File: config.mk
export PLATFORM = ihp-sg13g2
export DESIGN_NAME = fc_fifo_writer
export DESIGN_NICKNAME = d
export VERILOG_FILES = /design/src/rtl/fc_fifo_writer.sv
export SDC_FILE = /design/constraint.sdc
export NUM_CORES = 1
export LEC_CHECK = 0
export ABC_AREA = 1
export BUFFER_PORTS_ARGS = -buffer_cell sg13g2_buf_4
export CAP_MARGIN = 30
export CORE_MARGIN = 20
export CORE_UTILIZATION = 53
export DETAILED_ROUTE_END_ITERATION = 8
export PLACE_DENSITY = 0.81
export SYNTH_ARGS = -nofsm -noshare
export SYNTH_HDL_FRONTEND = slang
export SYNTH_SLANG_ARGS = --single-unit
export TNS_END_PERCENT = 1
File: constraint.sdc
create_clock -name clk -period 1.5 [get_ports clk]
set_clock_uncertainty 0.15 [all_clocks]
set_input_delay 0.15 -clock clk [delete_from_list [all_inputs] [get_ports clk]]
set_output_delay 0.15 -clock clk [all_outputs]
set_load 0.02 [all_outputs]
File: src/rtl/fc_fifo_writer.sv
// fc_fifo_writer
//   Write-side partner of the flow-control FSM. Accepts words from an upstream
//   valid/ready source and pushes them into the FIFO write port. It obeys the
//   pausa / continuar / error_full / idle controls and keeps debug counters.
//
// Ports
//   clk         in   1         single clock, all logic on posedge
//   reset       in   1         synchronous, active-high
//   iniciar     in   1         start request, only looked at in INIT
//   pausa       in   1         stop accepting
//   continuar   in   1         resume after a pause
//   error_full  in   1         FIFO full error
//   idle        in   1         FIFO empty, resume allowed
//   in_data     in   DATA_W    upstream word
//   in_valid    in   1         upstream word valid
//   in_ready    out  1         word can be taken this cycle (combinational)
//   push        out  1         registered FIFO write strobe
//   data_out    out  DATA_W    registered FIFO write data (DATA_W+1 with parity)
//   tx_state    out  3         INIT=000 SEND=001 HOLD=010 ERR=011 RECOV=100
//   word_count  out  CNT_W     words pushed, wraps
//   err_count   out  8         ERR entries, saturates at 255
//
// Build option
//   FC_TX_PARITY_EN : data_out gains an even-parity bit at position DATA_W.

module fc_fifo_writer #(
  parameter int DATA_W         = 8,
  parameter int CNT_W          = 16,
  parameter int RECOVER_CYCLES = 4
) (
  input  logic              clk,
  input  logic              reset,
  input  logic              iniciar,
  input  logic              pausa,
  input  logic              continuar,
  input  logic              error_full,
  input  logic              idle,
  input  logic [DATA_W-1:0] in_data,
  input  logic              in_valid,
  output logic              in_ready,
  output logic              push,
`ifdef FC_TX_PARITY_EN
  output logic [DATA_W:0]   data_out,
`else
  output logic [DATA_W-1:0] data_out,
`endif
  output logic [2:0]        tx_state,
  output logic [CNT_W-1:0]  word_count,
  output logic [7:0]        err_count
);

`ifdef FC_TX_PARITY_EN
  localparam int OUT_W = DATA_W + 1;
`else
  localparam int OUT_W = DATA_W;
`endif

  // Counter only has to hold RECOVER_CYCLES-1 down to 0.
  localparam int RW = (RECOVER_CYCLES > 1) ? $clog2(RECOVER_CYCLES) : 1;
  localparam logic [RW-1:0] REC_INIT = RW'(RECOVER_CYCLES - 1);

  typedef enum logic [2:0] {
    ST_INIT  = 3'b000,
    ST_SEND  = 3'b001,
    ST_HOLD  = 3'b010,
    ST_ERR   = 3'b011,
    ST_RECOV = 3'b100
  } state_e;

  function automatic logic [7:0] sat_inc8(input logic [7:0] v);
    return (v == 8'hFF) ? v : v + 8'd1;
  endfunction

  function automatic logic [OUT_W-1:0] fmt_word(input logic [DATA_W-1:0] d);
`ifdef FC_TX_PARITY_EN
    return {^d, d};
`else
    return d;
`endif
  endfunction

  state_e             state_q, state_d;
  logic [RW-1:0]      rec_q, rec_d;
  logic [7:0]         err_q, err_d;
  logic               push_q, push_d;
  logic [OUT_W-1:0]   data_q, data_d;
  logic [CNT_W-1:0]   cnt_q, cnt_d;
  logic               accept;

  assign in_ready = (state_q == ST_SEND) & ~pausa & ~error_full;
  assign accept   = in_valid & in_ready;

  always_comb begin
    state_d = state_q;
    rec_d   = rec_q;
    err_d   = err_q;
    case (state_q)
      ST_INIT:  if (iniciar) state_d = ST_SEND;
      ST_SEND: begin
        if (error_full)  state_d = ST_ERR;
        else if (pausa)  state_d = ST_HOLD;
      end
      ST_HOLD: begin
        // pausa outranks a simultaneous continuar/idle
        if (error_full)                 state_d = ST_ERR;
        else if (pausa)                 state_d = ST_HOLD;
        else if (continuar | idle)      state_d = ST_SEND;
      end
      ST_ERR: begin
        if (!error_full) begin
          state_d = ST_RECOV;
          rec_d   = REC_INIT;
        end
      end
      ST_RECOV: begin
        if (error_full)          state_d = ST_ERR;
        else if (rec_q == '0)    state_d = ST_SEND;
        else                     rec_d   = rec_q - RW'(1);
      end
      default: state_d = ST_INIT;
    endcase
    // Count every fresh entry into ERR, including re-entry from RECOV.
    if (state_d == ST_ERR && state_q != ST_ERR) err_d = sat_inc8(err_q);
  end

  always_comb begin
    push_d = accept;
    data_d = accept ? fmt_word(in_data) : data_q;
    cnt_d  = accept ? cnt_q + CNT_W'(1) : cnt_q;
  end

  // Output register stage: a word accepted this cycle appears next cycle.
  always_ff @(posedge clk) begin
    if (reset) begin
      state_q <= ST_INIT;
      rec_q   <= '0;
      err_q   <= '0;
      push_q  <= 1'b0;
      data_q  <= '0;
      cnt_q   <= '0;
    end else begin
      state_q <= state_d;
      rec_q   <= rec_d;
      err_q   <= err_d;
      push_q  <= push_d;
      data_q  <= data_d;
      cnt_q   <= cnt_d;
    end
  end

  assign push       = push_q;
  assign data_out   = data_q;
  assign tx_state   = state_q;
  assign word_count = cnt_q;
  assign err_count  = err_q;

endmodule

==> results of run 1 <==
cell type report:
cell class	instances	area (um^2)	area share (%)
Inverter	35	198	4.09
Timing Repair Buffer	85	1080	22.3
Clock inverter	2	10.9	0.225
Tie cell	38	276	5.70
Sequential cell	38	1870	38.7
Clock buffer	9	131	2.70
Multi-Input combinational cell	142	1270	26.2
cells in the mapped netlist:
cell type	number	area [um^2]
dfrbpq_1	38	1860
inv_1	34	185
nor2_1	32	232
nand2_1	23	167
a21oi_1	19	172
nor3_1	18	163
o21ai_1	15	136
nor2b_1	10	90.7
nand3_1	8	72.6
buf_1	6	43.5
nand2b_1	5	45.4
and2_1	4	36.3
nor3_2	3	49.0
nand4_1	2	21.8
a22oi_1	1	10.8
and3_1	1	12.7
inv_2	1	7.26
tiehi	1	7.26
xnor2_1	1	14.5
flip-flops by register name (all words and copies together), names as in the netlist:
register / count
data_out: 8
err_count: 8
push: 1
rec_q: 2
tx_state: 3
word_count: 16
routing by layer:
metal	vias up	GRT usage (%)	wire (um)
Metal1	956	-	-
Metal2	742	18.8	3910
Metal3	20	9.14	2500
Metal4	0	0	136
Metal5	-	0	0
timing repair:
action	4_1_cts	5_1_grt
gates resized for setup	0	21
setup buffers	1	8
hold buffers	10	0
pin swaps	2	10
endpoints found under the hold margin	14	0
setup endpoints to repair	1	18
power groups by stage:
stage          registers [uW]  logic [uW]  clock network (uW)
2_1_floorplan            1430        67.6                   0
3_3_place_gp             1420         138                   0
3_5_place_dp             1420         140                   0
4_1_cts                  1400         158                 459
5_1_grt                  1410         182                 492
6_report                 1410         165                 447
placed cells by master, fill, tap and decap left out, types with 2 or more instances in the layout:
cell	Yosys	layout
nor3_2	3	4
a21oi_1	19	19
nand2_1	23	19
dlygate4sd3_1	0	10
nor2_1	32	30
nand4_1	2	2
nor2b_1	10	6
and2_1	4	4
nor2_2	0	2
buf_4	0	60
nor2b_2	0	4
nand2b_1	5	5
inv_1	34	35
dfrbpq_1	38	32
nor3_1	18	17
dfrbpq_2	0	6
buf_1	6	23
nand2_2	0	4
tiehi	1	38
nand3_1	8	8
o21ai_1	15	15
worst register-to-register path: cells and delay by family, from the launching register on:
| kind | cells | stage delay, ns |
|---|---|---|
| buffers and inverters | 1 | 0.12 |
| AND/OR/NAND/NOR | 9 | 0.88 |
| flip-flops | 1 | 0.20 |
worst min path at each step:
stage / start / endpoint / slack [ns] / depth (start not counted)
3_5_place_dp: data_out[6] / data_out[6] / 0.13 / 2
6_report: error_full / tx_state[1] / 0.02 / 3
5_1_grt: error_full / tx_state[1] / 0.02 / 3
3_3_place_gp: data_out[4] / data_out[4] / 0.13 / 2
2_1_floorplan: in_valid / word_count[0] / 0.13 / 2
4_1_cts: error_full / tx_state[1] / 0.01 / 3
through the flow:
stage | setup TNS, ns | cells | setup slack [ns] | hold slack (ns) | utilization (%)
floorplan | 0 | 259 | 0.0991 | 0.132 | -
global placement | 0 | 320 | 0.0320 | 0.128 | 74.2
detailed placement | -0.00489 | 320 | -0.00489 | 0.131 | 74.2
CTS | 0 | 342 | 0.00513 | 0.0106 | 79.5
global route | -0.200 | 349 | -0.0600 | 0.0202 | 81.3
finish | 0 | 349 | 0.0587 | 0.0216 | 81.3
logic make-up after synthesis:
family | count (synthesis) | synth area share (%)
other | 1 | 0.218
DFF | 38 | 55.9
AOI/OAI and AO/OA | 35 | 9.59
and+or+nand+nor | 106 | 26.8
xor gates and xnor gates | 1 | 0.436
buffers and inverters | 41 | 7.08
==> flow_summary_export.csv, run 1 <==
group,metric,value,unit
worst_setup_path,worst_path_max_delay_cell,"dfrbpq_2",
floorplanning,io_pins,53,
cells_and_area,nFillCells,237,
power,p_sw_share,15.8,%
clocking,path_clk_slew,0.04,ns
cells_and_area,drive_gt1_share,24.1,%
worst_setup_path,worst-path-buf-inv,1,
floorplanning,coreArea,5950,um^2
cells_and_area,syn2layout_area_growth,45.2,%
power,p_int,1700,uW
timing,tightest_slew,0.166,ns
flow_run,maxCapViolCount,0,
synthesis,synth.cell_area,3330,um^2
cells_and_area,fin_area,4840,um^2
worst_setup_path,path_class,"reg -> reg",
clocking,cts.sinks,38,
synthesis,yosysWarnings,1,
worst_setup_path,regToRegSetupSlack,0.06,ns
grt,grt_pass1_vias,1726,
clocking,root_buffer,"buf_4",
place,numPortBuffers,52,
worst_setup_path,endpoint_kind,"flop",
grt,grtUsageTotal,6.67,%
timing,finalCritPeriodShare,96.1,%
cells_and_area,finalNetCount,365,
power,pwr-share-clk,22.2,%
timing,hold_viol,0,
timing,finalCriticalPeriod,1.44,ns
clocking,cts_tree,"done",
place,postPlaceCellArea,4420,um^2
floorplanning,start_util,55.9,%
drt,routed_wl,6550,um
floorplanning,fp-row-count,20,
worst_setup_path,required,1.47,ns
power,power.density,417,nW/um^2
drt,vias_per_cell,4.92,
clocking,htree_num_levels,3,
grt,grt_pass1_wl,10200,um
timing,drv_fanout,0,
worst_setup_path,critPathLaunch,"word_count[5]",
worst_setup_path,slowest_delay,0.20,ns
clocking,cts_buffer_depth,2,
drt,drt-initial-drc-count,52,
synthesis,postSynthCellCount,222,
synthesis,synth_cell_types,19,
cells_and_area,num_antenna_cells,0,
worst_setup_path,r2r_start,"word_count[5]",
drt,drt-wirelength-per-cell,18.8,um
status,status,"complete, no violations",
floorplanning,die_h,119,um
drt,postRouteAntennaNets,0,
power,combPwrFrac,8.2,%
grt,grt_overflow,0,
worst_setup_path,path_cells,"nand2_2 -> nor2_2 -> nand4_1 -> nor3_2 -> nand3_1 -> nor3_2 -> buf_1 -> nand3_1 -> nand2_1 -> nor2b_1",
grt,grt_max_degree,9,
worst_setup_path,worstReg2RegEnd,"word_count[15]",
power,p_sw,318,uW
place,place_congestion,0.499,
place,dpl.hpwl,4880,um
worst_hold_path,hp-class,"in -> reg",
grt,antenna_found_initial,0,
timing,finalSetupViolCount,0,
worst_setup_path,cp_num_cells,10,
clocking,cts_made_buffers,9,
floorplanning,die_area,14200,um^2
power,seq_power_share,69.7,%
power,p_total,2020,uW
worst_setup_path,reg2regPathDepth,10,
synthesis,seq_area_frac_synth,55.9,%
power,ir_worst_vdd,2920,uV
worst_setup_path,endpoint,"word_count[15]",
drt,dr_total_vias,1718,
clocking,clk_latency,0.23,ns
timing,maxSlewHeadroom,93.4,%
synthesis,syn_area_per_cell,15.0,um^2
power,p_leak,0.106,uW
worst_setup_path,crit_fanout,4,
floorplanning,die_w,119,um
worst_setup_path,critPathTopFamily,"simple AND/OR/NAND/NOR gates",
timing,slew_violations,0,
worst_setup_path,cp_data_arrival_time,1.41,ns
drt,drc,0,
timing,fmax,694,MHz
synthesis,synth.ff_latch_count,38,
floorplanning,nWellTaps,0,
timing,grt_setup_unrepaired,"yes",
drt,first_pass_iters,4,
worst_setup_path,start_kind,"flop",
Note: power is estimated with default switching activity, not from simulation.
==> run 2, diff against run 1 <==
--- a/config.mk
+++ b/config.mk
@@ -8,10 +8,12 @@
 export ABC_AREA = 1
 export BUFFER_PORTS_ARGS = -buffer_cell sg13g2_buf_4
 export CAP_MARGIN = 30
+export CELL_PAD_IN_SITES_DETAIL_PLACEMENT = 1
+export CELL_PAD_IN_SITES_GLOBAL_PLACEMENT = 2
 export CORE_MARGIN = 20
-export CORE_UTILIZATION = 53
+export CORE_UTILIZATION = 33
 export DETAILED_ROUTE_END_ITERATION = 8
-export PLACE_DENSITY = 0.81
+export PLACE_DENSITY_LB_ADDON = 0.1
 export SYNTH_ARGS = -nofsm -noshare
 export SYNTH_HDL_FRONTEND = slang
 export SYNTH_SLANG_ARGS = --single-unit
==> run 2 against run 1 <==
- clock-buffer cell count did not move
- highest routed layer unchanged
- register-to-register slack barely moved
- die area rose by 39%
- via count fell by 2.9%
- critical path type is now in -> reg
- sequential power barely moved
- cell count rose by 2.0%
- utilization fell by 29 points
- sequential share of layout area fell by 0.39 points
- non-clock buffer count rose by 7
- routed wire length rose by 7.4%
- critical endpoint unchanged
- clock power rose by 1%
==> flow_summary_export.csv, run 2 (synthesis results as in run 1) <==
group,metric,value,unit
floorplanning,die_h,140,um
drt,dr_total_vias,1669,
flow_run,maxCapViolCount,0,
status,status,"complete, no violations",
timing,tightest_slew,0.184,ns
worst_setup_path,slowest_delay,0.35,ns
floorplanning,start_util,35.3,%
worst_setup_path,endpoint_kind,"flop",
drt,drc,0,
worst_setup_path,critPathTopFamily,"simple AND/OR/NAND/NOR gates",
worst_setup_path,required,1.46,ns
clocking,clk_latency,0.23,ns
worst_setup_path,worstReg2RegEnd,"word_count[15]",
drt,vias_per_cell,4.69,
clocking,htree_num_levels,3,
worst_setup_path,cp_num_cells,10,
cells_and_area,drive_gt1_share,23.0,%
worst_setup_path,start_kind,"primary input",
grt,grt_overflow,0,
drt,first_pass_iters,4,
drt,drt-initial-drc-count,62,
timing,finalCritPeriodShare,97.9,%
power,seq_power_share,69.1,%
floorplanning,die_area,19700,um^2
timing,maxSlewHeadroom,92.7,%
timing,fmax,681,MHz
timing,finalSetupViolCount,0,
clocking,cts_buffer_depth,2,
power,combPwrFrac,8.6,%
drt,drt-wirelength-per-cell,19.8,um
place,place_congestion,0.483,
worst_setup_path,worst-path-buf-inv,3,
grt,grt_pass1_wl,11200,um
power,p_sw,325,uW
timing,slew_violations,0,
clocking,cts.sinks,38,
clocking,path_clk_slew,0.04,ns
worst_setup_path,crit_fanout,5,
drt,routed_wl,7040,um
power,p_sw_share,16.0,%
cells_and_area,mostFrequentLayoutCell,"buf_4",
worst_setup_path,r2r_start,"tx_state[0]",
worst_hold_path,worstHoldPathCells,4,
power,p_leak,0.276,uW
worst_setup_path,regToRegSetupSlack,0.06,ns
clocking,cts_tree,"done",
floorplanning,fp-row-count,25,
grt,grt_pass1_vias,1878,
floorplanning,io_pins,53,
timing,hold_ws,0.0278,ns
worst_setup_path,reg2regPathDepth,10,
cells_and_area,nFillCells,681,
clocking,cts_made_buffers,9,
worst_hold_path,whs_endpoint,"tx_state[2]",
worst_setup_path,worst_path_max_delay_cell,"dlygate4sd3_1",
power,power.density,416,nW/um^2
worst_setup_path,path_cells,"dlygate4sd3_1 -> buf_4 -> nand3_1 -> buf_4 -> nor3_2 -> nand3_1 -> nor3_2 -> nand2_1 -> nand2b_1 -> nor2b_2",
timing,grt_setup_unrepaired,"yes",
cells_and_area,syn2layout_area_growth,46.7,%
grt,antenna_found_initial,0,
place,dpl.hpwl,5670,um
worst_hold_path,hp-class,"in -> reg",
power,p_int,1700,uW
timing,drv_fanout,0,
cells_and_area,largest_reg_flops,16,
power,pwr-share-clk,22.3,%
grt,grtUsageTotal,5.14,%
place,dp_cells,327,
cells_and_area,num_antenna_cells,0,
clocking,root_buffer,"buf_4",
cells_and_area,final_cell_mix,"buf_4 (62), tiehi (38), inv_1 (35), dfrbpq_1 (32), nor2_1 (30)",
power,ir_worst_vdd,3750,uV
floorplanning,die_w,140,um
timing,finalCriticalPeriod,1.47,ns
cells_and_area,instances_no_fill,356,
worst_hold_path,min_from,"error_full",
timing,hold_viol,0,
drt,postRouteAntennaNets,0,
floorplanning,coreArea,9430,um^2
grt,grt_max_degree,9,
place,numPortBuffers,52,
worst_setup_path,path_class,"in -> reg",
floorplanning,nWellTaps,0,
cells_and_area,finalNetCount,372,
worst_setup_path,cp_data_arrival_time,1.42,ns
-- run 2: changes by cell type in the layout (fill, tap and decap cells not counted), sizes merged --
| cell | delta |
|---|---|
| buf | +7 |
-- run 2: power groups by stage --
| stage | combinational, uW | clock (uW) | sequential, uW |
|---|---|---|---|
| after floorplan | 67.6 | 0 | 1430 |
| final | 174 | 453 | 1400 |
| after global placement | 148 | 0 | 1420 |
| after global routing | 195 | 505 | 1400 |
| after CTS | 169 | 479 | 1400 |
| after detailed placement | 149 | 0 | 1420 |
-- run 2: cell type report --
class	instances	area, um^2	area share, %
clock inverters	2	10.9	0.223
tie cells	38	276	5.65
clock buffers	9	131	2.67
multi-input cells	142	1260	25.7
repair buffers	92	1140	23.4
inverters	35	194	3.97
flip-flops and latches	38	1870	38.3
-- run 2: metrics by stage --
step	total power [uW]	area [um^2]	setup TNS, ns	util [%]	setup WS [ns]
final	2030	4880	0	51.8	0.0322
after global routing	2100	4880	-0.627	51.8	-0.114
after global placement	1560	4470	-0.272	47.4	-0.0583
after detailed placement	1570	4470	-0.229	47.4	-0.0573
after CTS	2050	4780	0	50.7	0.0160
after floorplan	1490	3600	0	-	0.0991
-- run 2: per-layer routing --
metal / vias to the layer above / track usage [%] / routed length, um
Metal1: 970 / - / -
Metal2: 694 / 12.5 / 3930
Metal3: 5 / 8.52 / 3090
Metal4: 0 / 0 / 18
Metal5: - / 0 / 0
-- run 2: worst max path at each step --
stage	start	endpoint	slack (ns)
2_1_floorplan	tx_state[0]	word_count[14]	0.1
3_3_place_gp	tx_state[1]	err_count[5]	-0.06
3_5_place_dp	tx_state[2]	err_count[5]	-0.06
4_1_cts	tx_state[0]	word_count[15]	0.02
5_1_grt	tx_state[0]	word_count[15]	-0.11
6_report	in_valid	word_count[15]	0.03
-- run 2: worst reg2reg max path, delay by kind of cell, from the launching register on --
kind,cells,stage delay [ns]
AND/OR/NAND/NOR,8,0.83
flip-flops,1,0.20
buffers and inverters,2,0.15
-- run 2: repair_timing --
action,CTS,global route
setup buffers,0,8
pin swaps,0,9
gates resized for setup,2,14
hold buffers,10,0
hold endpoints to repair,12,0
setup endpoints to repair,6,19
